### config.mk
export PLATFORM = ihp-sg13g2
export DESIGN_NAME = store64_ser
export DESIGN_NICKNAME = d
export VERILOG_FILES = /design/src/rtl/store64_ser.sv
export SDC_FILE = /design/constraint.sdc
export NUM_CORES = 1
export LEC_CHECK = 0
export BUFFER_PORTS_ARGS = -buffer_cell sg13g2_buf_2
export CELL_PAD_IN_SITES_DETAIL_PLACEMENT = 1
export CELL_PAD_IN_SITES_GLOBAL_PLACEMENT = 2
export CORE_MARGIN = 20
export CORE_UTILIZATION = 30
export DETAILED_ROUTE_END_ITERATION = 16
export PLACE_DENSITY = 0.64
export SLEW_MARGIN = 20
export SYNTH_ARGS = -nofsm -noshare
export SYNTH_HDL_FRONTEND = slang
export SYNTH_SLANG_ARGS = --single-unit
### constraint.sdc
create_clock -name i_clk -period 1.7 [get_ports i_clk]
set_input_delay 0.085 -clock i_clk [delete_from_list [all_inputs] [get_ports i_clk]]
set_output_delay 0.085 -clock i_clk [all_outputs]
set_load 0.01 [all_outputs]
### src/rtl/store64_ser.sv
// store64_ser: serializes a 64-bit Keccak lane into bytes, LSB first.
// Inverse of the little-endian lane load. Bytes leave on a valid/ready
// stream; a new lane can be accepted on the last-byte handshake, so lanes
// stream back-to-back without a bubble.
// Optional feature macro: STORE64_PARTIAL_EN adds i_nbyte (byte count - 1)
// so a short final lane can be emitted when squeezing SHAKE output.
// Without it every lane is 8 bytes.
module store64_ser #(
  parameter int BW_DATA = 64
) (
  input  logic               i_clk,
  input  logic               i_rstn,
  input  logic [BW_DATA-1:0] i_data,
  input  logic               i_valid,
  output logic               o_ready,
  output logic [7:0]         o_byte,
  output logic               o_valid,
  input  logic               i_ready,
  output logic               o_last
`ifdef STORE64_PARTIAL_EN
  ,
  input  logic [2:0]         i_nbyte
`endif
);

  localparam int NB = BW_DATA / 8;

  typedef enum logic {
    IDLE  = 1'b0,
    SHIFT = 1'b1
  } state_t;

  state_t             state_reg, state_next;
  logic [BW_DATA-1:0] shift_reg, shift_next;
  logic [2:0]         cnt_reg, cnt_next;
  logic [BW_DATA-1:0] shifted;
  logic [2:0]         lane_cnt_init;
  logic               out_hs;
  logic               in_hs;

  // Byte-wise right shift by one byte; the top byte fills with zero.
  generate
    for (genvar gi = 0; gi < NB; gi++) begin : g_shift
      if (gi < NB - 1) begin : g_mid
        assign shifted[8*gi +: 8] = shift_reg[8*(gi+1) +: 8];
      end else begin : g_top
        assign shifted[8*gi +: 8] = 8'h00;
      end
    end
  endgenerate

  // Number of bytes minus one for the lane being accepted.
`ifdef STORE64_PARTIAL_EN
  assign lane_cnt_init = i_nbyte;
`else
  assign lane_cnt_init = 3'd7;
`endif

  // State, shift register and byte counter; cleared by the active-low reset.
  always_ff @(posedge i_clk) begin
    if (!i_rstn) begin
      state_reg <= IDLE;
      shift_reg <= '0;
      cnt_reg   <= 3'd0;
    end else begin
      state_reg <= state_next;
      shift_reg <= shift_next;
      cnt_reg   <= cnt_next;
    end
  end

  // Handshakes, stream outputs and next-state selection.
  always_comb begin
    state_next = state_reg;
    shift_next = shift_reg;
    cnt_next   = cnt_reg;

    o_valid = (state_reg == SHIFT);
    o_byte  = shift_reg[7:0];
    o_last  = o_valid && (cnt_reg == 3'd0);
    out_hs  = o_valid && i_ready;
    // Ready while empty, or while the final byte is leaving this cycle.
    o_ready = !o_valid || (out_hs && o_last);
    in_hs   = i_valid && o_ready;

    if (in_hs) begin
      // A new lane wins over the return to IDLE on the last-byte handshake.
      shift_next = i_data;
      cnt_next   = lane_cnt_init;
      state_next = SHIFT;
    end else if (out_hs) begin
      if (o_last) begin
        state_next = IDLE;
      end else begin
        shift_next = shifted;
        cnt_next   = cnt_reg - 3'd1;
      end
    end
  end

endmodule
Yosys cells after proc, flatten, opt, wreduce, memory -nomap -nowiden
Cells that the tools add are included.
Word-level totals
  bits in registers: 68
  output and inout port bits: 11
Cells by class
  add/sub/neg operators: 1
  reductions and logical operators: 11
  multiplexer cells: 9
  equality and inequality tests: 1
Operator list (count)
  $mux W64: 3
  $mux W3: 3
  $logic_and A1 B1 Y1: 4
  $reduce_and A2 Y1: 2
  $reduce_bool A2 Y1: 2
  $logic_not A3 Y1: 1
  $mux W1: 3
  $sub A3 B1 Y3 const B: 1
  $ne A2 B1 Y1 const B: 1
  $logic_not A1 Y1: 1
  $logic_or A1 B1 Y1: 1

Logic depth before layout (Yosys ltp)
Gate-level depths: netlist (run 1).
  depth after elaboration: 7
  depth in mapped cells: 7
  mapped depth without buffers: 5

Worst setup path before layout (run 1)
Ideal clock, no wire load.
  kind: reg2reg
  start: register state_reg (netlist: o_valid)
  end: register shift_reg[31]
  stages on the path, launching flop included: 8
  clock period less this slack: 0.975 ns
  required time: 1.560 ns
  setup time: 0.140 ns
  setup slack: 0.725 ns
  arrival time: 0.835 ns
  path buffers: 3
  cell sequence: dfrbpq_1 -> and2_1 -> buf_8 -> buf_8 -> buf_4 -> and2_1 -> a22oi_1 -> a221oi_1
On the way
  longest elaborated chain between the ends: 6
  elaborated cells on any way between the ends: 10
  classes of those cells: eq/ne (1); mux (1); reduce/logical (8)
Ends and longest elaborated chain
  start, declared: RTL line 33  | state_t state_reg, state_next;
  start signal, assigned: RTL line 66  | state_reg <= state_next;
  $logic_and A1 B1 Y1, on equally long branches: RTL line 81, 80
  $logic_and A1 B1 Y1: RTL line 83  | o_ready = !o_valid || (out_hs && o_last);
  $logic_or A1 B1 Y1: RTL line 83
  $logic_and A1 B1 Y1: RTL line 84  | in_hs = i_valid && o_ready;
  $ne A2 B1 Y1 (no line) / $reduce_bool A2 Y1 (equally long branches)
  $reduce_and A2 Y1 (no line)
  end signal, assigned: RTL line 67  | shift_reg <= shift_next;
  end, declared: RTL line 34  | logic [BW_DATA-1:0] shift_reg, shift_next;
Parallel ways exist; a longest one is shown, timed or not.
A chain may end at the register's enable or synchronous reset.

Worst setup path in the final report (run 1)
  start: register cnt_reg[0]
  end: output port o_ready
On the way
  longest elaborated chain between the ends: 4
Ends and longest elaborated chain
  start, declared: RTL line 35  | logic [2:0] cnt_reg, cnt_next;
  start signal, assigned: RTL line 68  | cnt_reg <= cnt_next;
  $logic_not A3 Y1: RTL line 80  | o_last = o_valid && (cnt_reg == 3'd0);
  $logic_and A1 B1 Y1: RTL line 80
  $logic_and A1 B1 Y1: RTL line 83
  $logic_or A1 B1 Y1: RTL line 83
  end, declared: RTL line 15  | output logic o_ready,
Every way passes these cells.

==> results of run 1 <==
[per-layer routing]
metal,global-route usage (%),wire [um],vias to the layer above
Metal1,-,-,1895
Metal4,0.04932,281,0
Metal3,9.876,7272,66
Metal2,17.45,9836,1602
Metal5,0,0,-
[worst max-delay path, cell delays in order, from the launching register on]
cell and delay (ns):
dfrbpq_1 0.21, nor3_2 0.12, a21oi_2 0.09, inv_2 0.06
buf_1 0.20, buf_1 0.21, buf_2 0.13
[final timing paths]
kind,startpoint,cells after the start,endpoint
max,cnt_reg[0]$_SDFFE_PN0P_,6,o_ready
min,i_data[46],3,shift_reg[46]$_SDFFE_PN0P_
max reg2reg,cnt_reg[0]$_SDFFE_PN0P_,6,shift_reg[15]$_SDFFE_PN0P_
min reg2reg,shift_reg[57]$_SDFFE_PN0P_,2,shift_reg[57]$_SDFFE_PN0P_
[cells in the mapped netlist (all sizes together)]
cell	number
nand3	9
nand4	8
nand2	5
nor2b	56
a221oi	56
or3	1
mux2	1
tiehi	1
nor3	1
a21oi	4
a22oi	56
nor2	2
dfrbpq	68
buf	58
o21ai	10
and2	59
inv	4
[through the flow]
stage          std cells  utilization, %
3_3_place_gp         560           36.03
4_1_cts              613           41.48
2_1_floorplan        466               -
3_5_place_dp         560           36.03
5_1_grt              613           41.48
6_report             613           41.48
[power breakdown]
group	switching (mW)	internal, mW	total, mW
Combinational	0.269	0.229	0.499
Sequential	0.0529	2.33	2.38
Clock	0.598	1.43	2.03
Total	0.920	3.99	4.91
[final cells by class]
class	count	area (um2)
multi-input cells	268	2872
repair buffers	176	1651
flip-flops and latches	68	3331
tie cells	68	493.5
inverters	4	23.59
clock inverters	12	65.32
fillers	1569	12960
clock buffers	17	749.3
[placed cells by master, fill, tap and decap left out]
cell type / Yosys / routed
buf_2: 10 / 82
buf_1: 37 / 69
dfrbpq_1: 68 / 68
tiehi: 1 / 68
and2_1: 59 / 59
a22oi_1: 56 / 56
nor2b_1: 56 / 56
a221oi_1: 56 / 56
dlygate4sd3_1: 0 / 24
buf_16: 0 / 16
inv_1: 3 / 15
o21ai_1: 10 / 10
nand3_1: 9 / 9
nand4_1: 8 / 8
nand2_1: 3 / 3
a21oi_1: 3 / 3
nor2_1: 2 / 2
nand2_2: 2 / 2
or3_1: 1 / 1
nor3_2: 1 / 1
a21oi_2: 1 / 1
inv_2: 1 / 1
mux2_1: 1 / 1
buf_8: 8 / 1
buf_4: 3 / 1
[logic make-up (layout without fill, tap and decap cells)]
family / count (synthesis) / after routing / synth area share [%]
flip-flops: 68 / 68 / 48.82
AO/OA/AOI/OAI: 126 / 126 / 22.76
other: 1 / 68 / 0.1064
buffers and inverters: 62 / 209 / 9.014
AND/OR/NAND/NOR: 141 / 141 / 19.04
multiplexers: 1 / 1 / 0.2659
==> impl_metrics.tcl, run 1 <==
set metrics [dict create \
    status "finished with violations" \
    violations "max-fanout violations" \
    cp.arrival_ns 1.33 \
    holdBufCountCts 24 \
    layout-area-overhead-vs-synth_pct 34.58 \
    vias 3563 \
    die-area_um2 36420 \
    synthCells 399 \
    largest_reg_flops 64 \
    cts.path.max_buffers 2 \
    htreeDepth 4 \
    routed_wl_um 17390 \
    post-cts-setup-buffer-count 0 \
    gp_congestion 0.5102 \
    synth_top_area_cell "dfrbpq_1" \
    drv_slew 0 \
    power.density_nw_per_um2 534.3 \
    skew_ns 0.004126 \
    cts_root_buf "buf_8" \
    start_util_pct 30.82 \
    clk_latency_ns 0.29 \
    fp-row-count 39 \
    p_leak_nw 813.8 \
    core_area_um2 22150 \
    hpwl_um 13770 \
    dp_slack_ns 0.3355 \
    initialDrtViolationCount 134 \
    tns_ns 0 \
    min_period_over_period_pct 83.12 \
    cp-end-kind "output port" \
    fin_area_um2 9186 \
    drv_fanout 1 \
    avgSynthCellArea_um2 17.11 \
    via_per_inst 5.812 \
    fin_total_pwr_mw 4.908 \
    synth_top_area_share_pct 48.82 \
    n_antenna_cell 0 \
    die_y_um 190.8 \
    io_buffers 78 \
    fin_crit_ns 1.413 \
    vdd_drop_max_mv 13.66 \
    synth_area_leaders "dfrbpq_1, a221oi_1, a22oi_1, and2_1, nor2b_1" \
    fmax_mhz 707.7 \
    clkSinkCount 68 \
    whs_ns 0.01185 \
    crit_type "reg2out" \
    grt_pass1_vias 4001 \
    netlist_area_um2 6826 \
    grt_pass1_wl_um 27270 \
    rsz0062_at_grt "no" \
    cts_tree "built" \
    path_max_fanout 8 \
    dr.pass1.iters 4 \
    rrSetupSlack_ns 0.31 \
    max_cap_violations 0 \
    place_area_um2 7980 \
    die_x_um 190.8 \
    ys_warn_count 1 \
    num_io_pins 79 \
    ys_ff_latch 68 \
    tightest_slew_ns 0.1983 \
    drtAntennaViolNets 0 \
    grt_usage_pct 6.620 \
    required_ns 1.62 \
    cts.clk_slew.worst_paths_ns 0.03 \
    tap-cell-count 0 \
    relSlewSlack_pct 92.09 \
    setup_viol 0 \
    worst_slack_ns 0.2869 \
    synth.distinct_cells 23 \
    grt_max_degree 17 \
    wl_per_cell_um 28.37 \
    grt_overflow 0 \
    cts_resized 0 \
    hold_viol_final 0 \
    numCtsBuffers 17 \
    drc 0 \
    yosysSeqAreaShare_pct 48.82 \
    antenna_found_initial 0 \
    layout.nets 671 \
    hold_class "in2reg" \
    drive_gt1_share_pct 17.13 \
    cp-start-kind "register" \
]
Power figures use the tool's default switching activity.
==> inputs of run 2 (changes only) <==
Settings changed: ABC_AREA set to 1, PLACE_DENSITY 0.64 to 0.7.
Clock period 1.7 ns to 1.3 ns, I/O delays scaled along.
==> impl_metrics.tcl, run 2 <==
set metrics [dict create \
    n_fill_cell 1808 \
    use_metal2_pct 16.49 \
    n_antenna_cell 0 \
    fin_total_pwr_mw 6.489 \
    core_area_um2 23730 \
    synth_common_cells "nand2_1, nand3_1, a21oi_1" \
    grt_usage_pct 6.563 \
    hpwl_um 14590 \
    die_y_um 197.4 \
    grtUsagemetal3_pct 10.43 \
    fp-row-count 40 \
    synth_top_area_cell "dfrbpq_1" \
    grt_max_degree 17 \
    vdd_drop_max_mv 9.833 \
    busiest_layer "Metal2" \
    avgSynthCellArea_um2 13.23 \
    place_inst 735 \
    tightest_slew_ns 0.2063 \
    routed_wl_um 18120 \
    r2r-end "shift_reg[54]$_SDFFE_PN0P_" \
    drive_gt1_share_pct 17.70 \
    relSlewSlack_pct 91.77 \
    synth_area_leaders "dfrbpq_1, nand2_1, nand3_1, a21oi_1, inv_1" \
    worst_slack_ns 0.1215 \
    tap-cell-count 0 \
    p_leak_nw 846.6 \
    drv_fanout 1 \
    max_cap_violations 0 \
    hold_class "in2reg" \
    synth_top_area_share_pct 44.80 \
    initialDrtViolationCount 161 \
    skew_ns 0.008100 \
    yosysMostFrequentCell "nand2_1" \
    min_period_over_period_pct 90.66 \
    ys_ff_latch 68 \
    final_core_util_pct 41.14 \
    power.density_nw_per_um2 664.6 \
    cp.arrival_ns 1.34 \
    cts.clk_slew.worst_paths_ns 0.03 \
    layout.nets 832 \
    cp-end-kind "register" \
    wl_metal2_um 10080 \
    dr.pass1.iters 4 \
    stdcell_count 774 \
    dp_slack_ns -0.1449 \
    antenna_found_initial 0 \
    die_x_um 197.4 \
    grt_overflow 0 \
    gp_congestion 0.5115 \
    num_io_pins 79 \
    via_per_inst 5.048 \
    whs_ns 0.05818 \
    drv_slew 0 \
    grt_pass1_wl_um 29100 \
    layout-area-overhead-vs-synth_pct 31.31 \
    vias 3907 \
    setup_viol 0 \
    r2r_cells 7 \
    rr_startpoint "cnt_reg[0]$_SDFFE_PN0P_" \
    path_max_fanout 8 \
    cp-start-kind "register" \
    die-area_um2 38980 \
    largest_reg_flops 64 \
    io_buffers 78 \
    routed-wl-metal3_um 7852 \
    wl_per_cell_um 23.40 \
    cts_root_buf "buf_8" \
    yosysSeqAreaShare_pct 44.80 \
    htreeDepth 4 \
    violations "max-fanout violations" \
    status "finished with violations" \
    hold_start "i_data[55]" \
    grt_pass1_vias 4469 \
    start_util_pct 31.33 \
    rrSetupSlack_ns 0.12 \
    wl_metal4_um 181 \
    hold_path_depth 5 \
    synth.distinct_cells 17 \
    synthFlopType "dfrbpq_1" \
    drtAntennaViolNets 0 \
    crit_type "reg2reg" \
    fin_crit_ns 1.179 \
    final_common_cell "nand2_1" \
    ys_warn_count 1 \
    clkSinkCount 68 \
    hold-path-endpoint "shift_reg[55]$_SDFFE_PN0P_" \
    drc 0 \
    cts.path.max_buffers 2 \
    multi_input_area_um2 3119 \
    netlist_area_um2 7435 \
    layout_common_cells "nand2_1, nand3_1, buf_2, inv_1, a21oi_1" \
    synthCells 562 \
    clk_latency_ns 0.30 \
    fmax_mhz 848.5 \
    regArea_um2 3333 \
    numCtsBuffers 17 \
    hold_viol_final 0 \
    required_ns 1.47 \
    gr-usage-metal4_pct 0 \
    cts_tree "built" \
]
run 2: cell count changes in the layout (fill, tap and decap cells not counted), moves of 8 or more:
cell	previous run	this run
buf_1	69	52
and2_1	59	0
buf_2	82	98
o21ai_1	10	0
nor2b_1	56	2
a21oi_1	3	69
buf_8	1	11
nand3_1	9	121
inv_1	15	70
a22oi_1	56	0
nand2_1	3	177
a221oi_1	56	0
dlygate4sd3_1	24	8
nand4_1	8	0
run 2: kinds of logic (layout without fill, tap and decap cells):
logic type	count (synthesis)	count (layout)	share of synthesized area, %
simple gates	308	308	33.26
flops	68	68	44.80
compound gates	70	70	8.590
buf+inv	115	260	13.25
other cells	1	68	0.09761
run 2: worst max-delay path by stage:
stage	from	endpoint	slack, ns
after floorplan	o_valid$_SDFFE_PN0P_	shift_reg[20]$_SDFFE_PN0P_	0.28
after global placement	o_valid$_SDFFE_PN0P_	shift_reg[11]$_SDFFE_PN0P_	0.12
after detailed placement	o_valid$_SDFFE_PN0P_	shift_reg[17]$_SDFFE_PN0P_	-0.14
after CTS	o_valid$_SDFFE_PN0P_	shift_reg[52]$_SDFFE_PN0P_	-0.007
after global routing	o_valid$_SDFFE_PN0P_	shift_reg[2]$_SDFFE_PN0P_	-0.01
final	cnt_reg[0]$_SDFFE_PN0P_	shift_reg[54]$_SDFFE_PN0P_	0.12
run 2: per-stage QoR:
stage / area (um2) / TNS (ns)
6_report: 9763 / 0
5_1_grt: 9763 / -0.01572
4_1_cts: 9651 / -0.02599
3_5_place_dp: 8684 / -1.673
3_3_place_gp: 8676 / 0
2_1_floorplan: 7922 / 0
run 2: critical path, cell delays in order, from the launching register on:
cell and delay, ns:
dfrbpq_1 0.19, nor2_2 0.10, nand2_1 0.11, nand2_2 0.07
buf_1 0.13, buf_1 0.21, nand3_1 0.13, a21oi_1 0.10
run 2: final cells by class:
| class | count | area share, % |
|---|---|---|
| Clock buffer | 17 | 7.675 |
| Tie cell | 68 | 5.055 |
| Multi-Input combinational cell | 378 | 31.95 |
| Timing Repair Buffer | 170 | 17.02 |
| Clock inverter | 12 | 0.6690 |
| Sequential cell | 68 | 34.14 |
| Inverter | 61 | 3.494 |
run 2: repair_timing:
| item | CTS | global route |
|---|---|---|
| gates resized for setup | 6 | 26 |
| setup buffers | 0 | 3 |
| setup endpoints to repair | 24 | 62 |
| pin swaps | 0 | 2 |
| endpoints found under the hold margin | 8 | 0 |
| hold buffers | 8 | 0 |
run 2: layer usage:
metal / part of all wire [%] / up-vias
Metal1: - / 2192
Metal2: 56 / 1677
Metal3: 43 / 38
Metal4: 1.0 / 0
Metal5: 0 / -
run 2: where the power goes:
group,switching [mW],total [mW],internal [mW]
clock network,0.800,2.67,1.87
logic,0.398,0.705,0.307
registers,0.0632,3.12,3.05
==> inputs of run 3 (changes only) <==
Settings changed: HOLD_SLACK_MARGIN set to 0.15.
==> impl_metrics.tcl, run 3 (same netlist as run 2, synthesis figures left out) <==
set metrics [dict create \
    vdd_drop_max_mv 9.859 \
    layout_common_cells "nand2_1, nand3_1, buf_2, inv_1, a21oi_1" \
    required_ns 1.47 \
    routed_wl_um 18870 \
    slowest_delay_ns 0.21 \
    place_inst 735 \
    drv_fanout 1 \
    core_area_um2 23730 \
    layout.nets 891 \
    stdcell_count 833 \
    cts.path.max_buffers 2 \
    die_x_um 197.4 \
    die_y_um 197.4 \
    die-area_um2 38980 \
    grt_usage_pct 6.758 \
    grt_pass1_vias 4680 \
    hold_viol_final 0 \
    cts_tree "built" \
    hpwl_um 14590 \
    fin_crit_ns 1.184 \
    cts_root_buf "buf_8" \
    gp_congestion 0.5115 \
    path_buf_inv 2 \
    max_cap_violations 0 \
    htreeDepth 4 \
    drv_slew 0 \
    clk_latency_ns 0.30 \
    relSlewSlack_pct 91.78 \
    busiest_layer "Metal2" \
    largest_reg_flops 64 \
    fin_area_um2 10730 \
    gr-usage-metal4_pct 0 \
    vias 4113 \
    antenna_found_initial 0 \
    hold_class "reg2reg" \
    critPathSlowestCell "buf_1" \
    place_area_um2 8684 \
    layout-area-overhead-vs-synth_pct 44.27 \
    cp-start-kind "register" \
    path_common_cell "buf_1" \
    skew_ns 0.008516 \
    violations "max-fanout violations" \
    wl_per_cell_um 22.65 \
    initialDrtViolationCount 165 \
    power.density_nw_per_um2 615.4 \
    fmax_mhz 844.7 \
    cts.clk_slew.worst_paths_ns 0.03 \
    via_per_inst 4.938 \
    clkSinkCount 68 \
    drc 0 \
    grtUsagemetal3_pct 10.38 \
    numCtsBuffers 17 \
    min_period_over_period_pct 91.07 \
    whs_ns 0.3035 \
    cp.arrival_ns 1.35 \
    drive_gt1_share_pct 16.45 \
    tightest_slew_ns 0.2061 \
    worst_path_dominant_cell_family "simple AND/OR/NAND/NOR gates" \
    fp-row-count 40 \
    dr.pass1.iters 4 \
    tns_ns 0 \
    setup_viol 0 \
    drtAntennaViolNets 0 \
    path_cells "nor2_2 -> nand2_1 -> nand2_2 -> buf_1 -> buf_1 -> nand3_1 -> a21oi_1" \
    n_antenna_cell 0 \
    n_fill_cell 1756 \
    cp-end-kind "register" \
    use_metal2_pct 17.44 \
    grt_max_degree 17 \
    p_leak_nw 802.6 \
    crit_type "reg2reg" \
    grt_pass1_wl_um 30090 \
    path_max_fanout 8 \
    status "finished with violations" \
    tap-cell-count 0 \
    start_util_pct 31.33 \
    io_buffers 78 \
    final_common_cell "nand2_1" \
    num_io_pins 79 \
    grt_overflow 0 \
]
==> run 3: timing repair <==
action                                 CTS  global route
gates cloned                             0             0
hold buffers                            67             0
gates resized for setup                  6            26
setup buffers                            0             3
endpoints found under the hold margin   65             0
pin swaps                                0             2
setup endpoints to repair               24            62
==> run 3: worst reg2reg max path, delay by kind of cell (launching register included) <==
| kind | cells | stage delay, ns |
|---|---|---|
| AOI/OAI and AO/OA | 1 | 0.10 |
| buffers and inverters | 2 | 0.35 |
| and+or+nand+nor | 4 | 0.41 |
| DFF | 1 | 0.19 |
==> run 3: final timing paths <==
path,startpoint,endpoint,slack [ns],cells past startpoint
worst min-delay path,shift_reg[63]$_SDFFE_PN0P_,shift_reg[63]$_SDFFE_PN0P_,0.30,2
worst max register to register,cnt_reg[0]$_SDFFE_PN0P_,shift_reg[54]$_SDFFE_PN0P_,0.12,7
worst max-delay path,cnt_reg[0]$_SDFFE_PN0P_,shift_reg[54]$_SDFFE_PN0P_,0.12,7
worst min register to register,shift_reg[63]$_SDFFE_PN0P_,shift_reg[63]$_SDFFE_PN0P_,0.30,2
==> run 3: layout make-up <==
cell class	instances	area, um2	area share (%)
Tie cell	68	493.5	4.601
Multi-Input combinational cell	378	3119	29.08
Inverter	61	341.1	3.180
Sequential cell	68	3333	31.07
Timing Repair Buffer	229	2625	24.48
Clock buffer	17	749.3	6.986
Clock inverter	12	65.32	0.6089
==> run 3: power breakdown <==
group	total [mW]	switching, mW	internal (mW)
logic	0.815	0.414	0.402
registers	3.12	0.0633	3.05
clock network	2.67	0.801	1.87
total	6.60	1.28	5.32
==> run 3: metal layers <==
metal / routed length [um] / vias to the layer above
Metal1: - / 2308
Metal2: 10860 / 1779
Metal3: 7914 / 26
Metal4: 96 / 0
Metal5: 0 / -
==> run 3: stage by stage <==
step / utilization, % / worst slack (ns) / power [mW]
floorplan: - / 0.2810 / 3.568
global route: 45.20 / -0.01173 / 6.877
global placement: 36.56 / 0.1164 / 3.785
CTS: 44.72 / -0.007355 / 6.632
finish: 45.20 / 0.1161 / 6.601
detailed placement: 36.59 / -0.1449 / 3.802
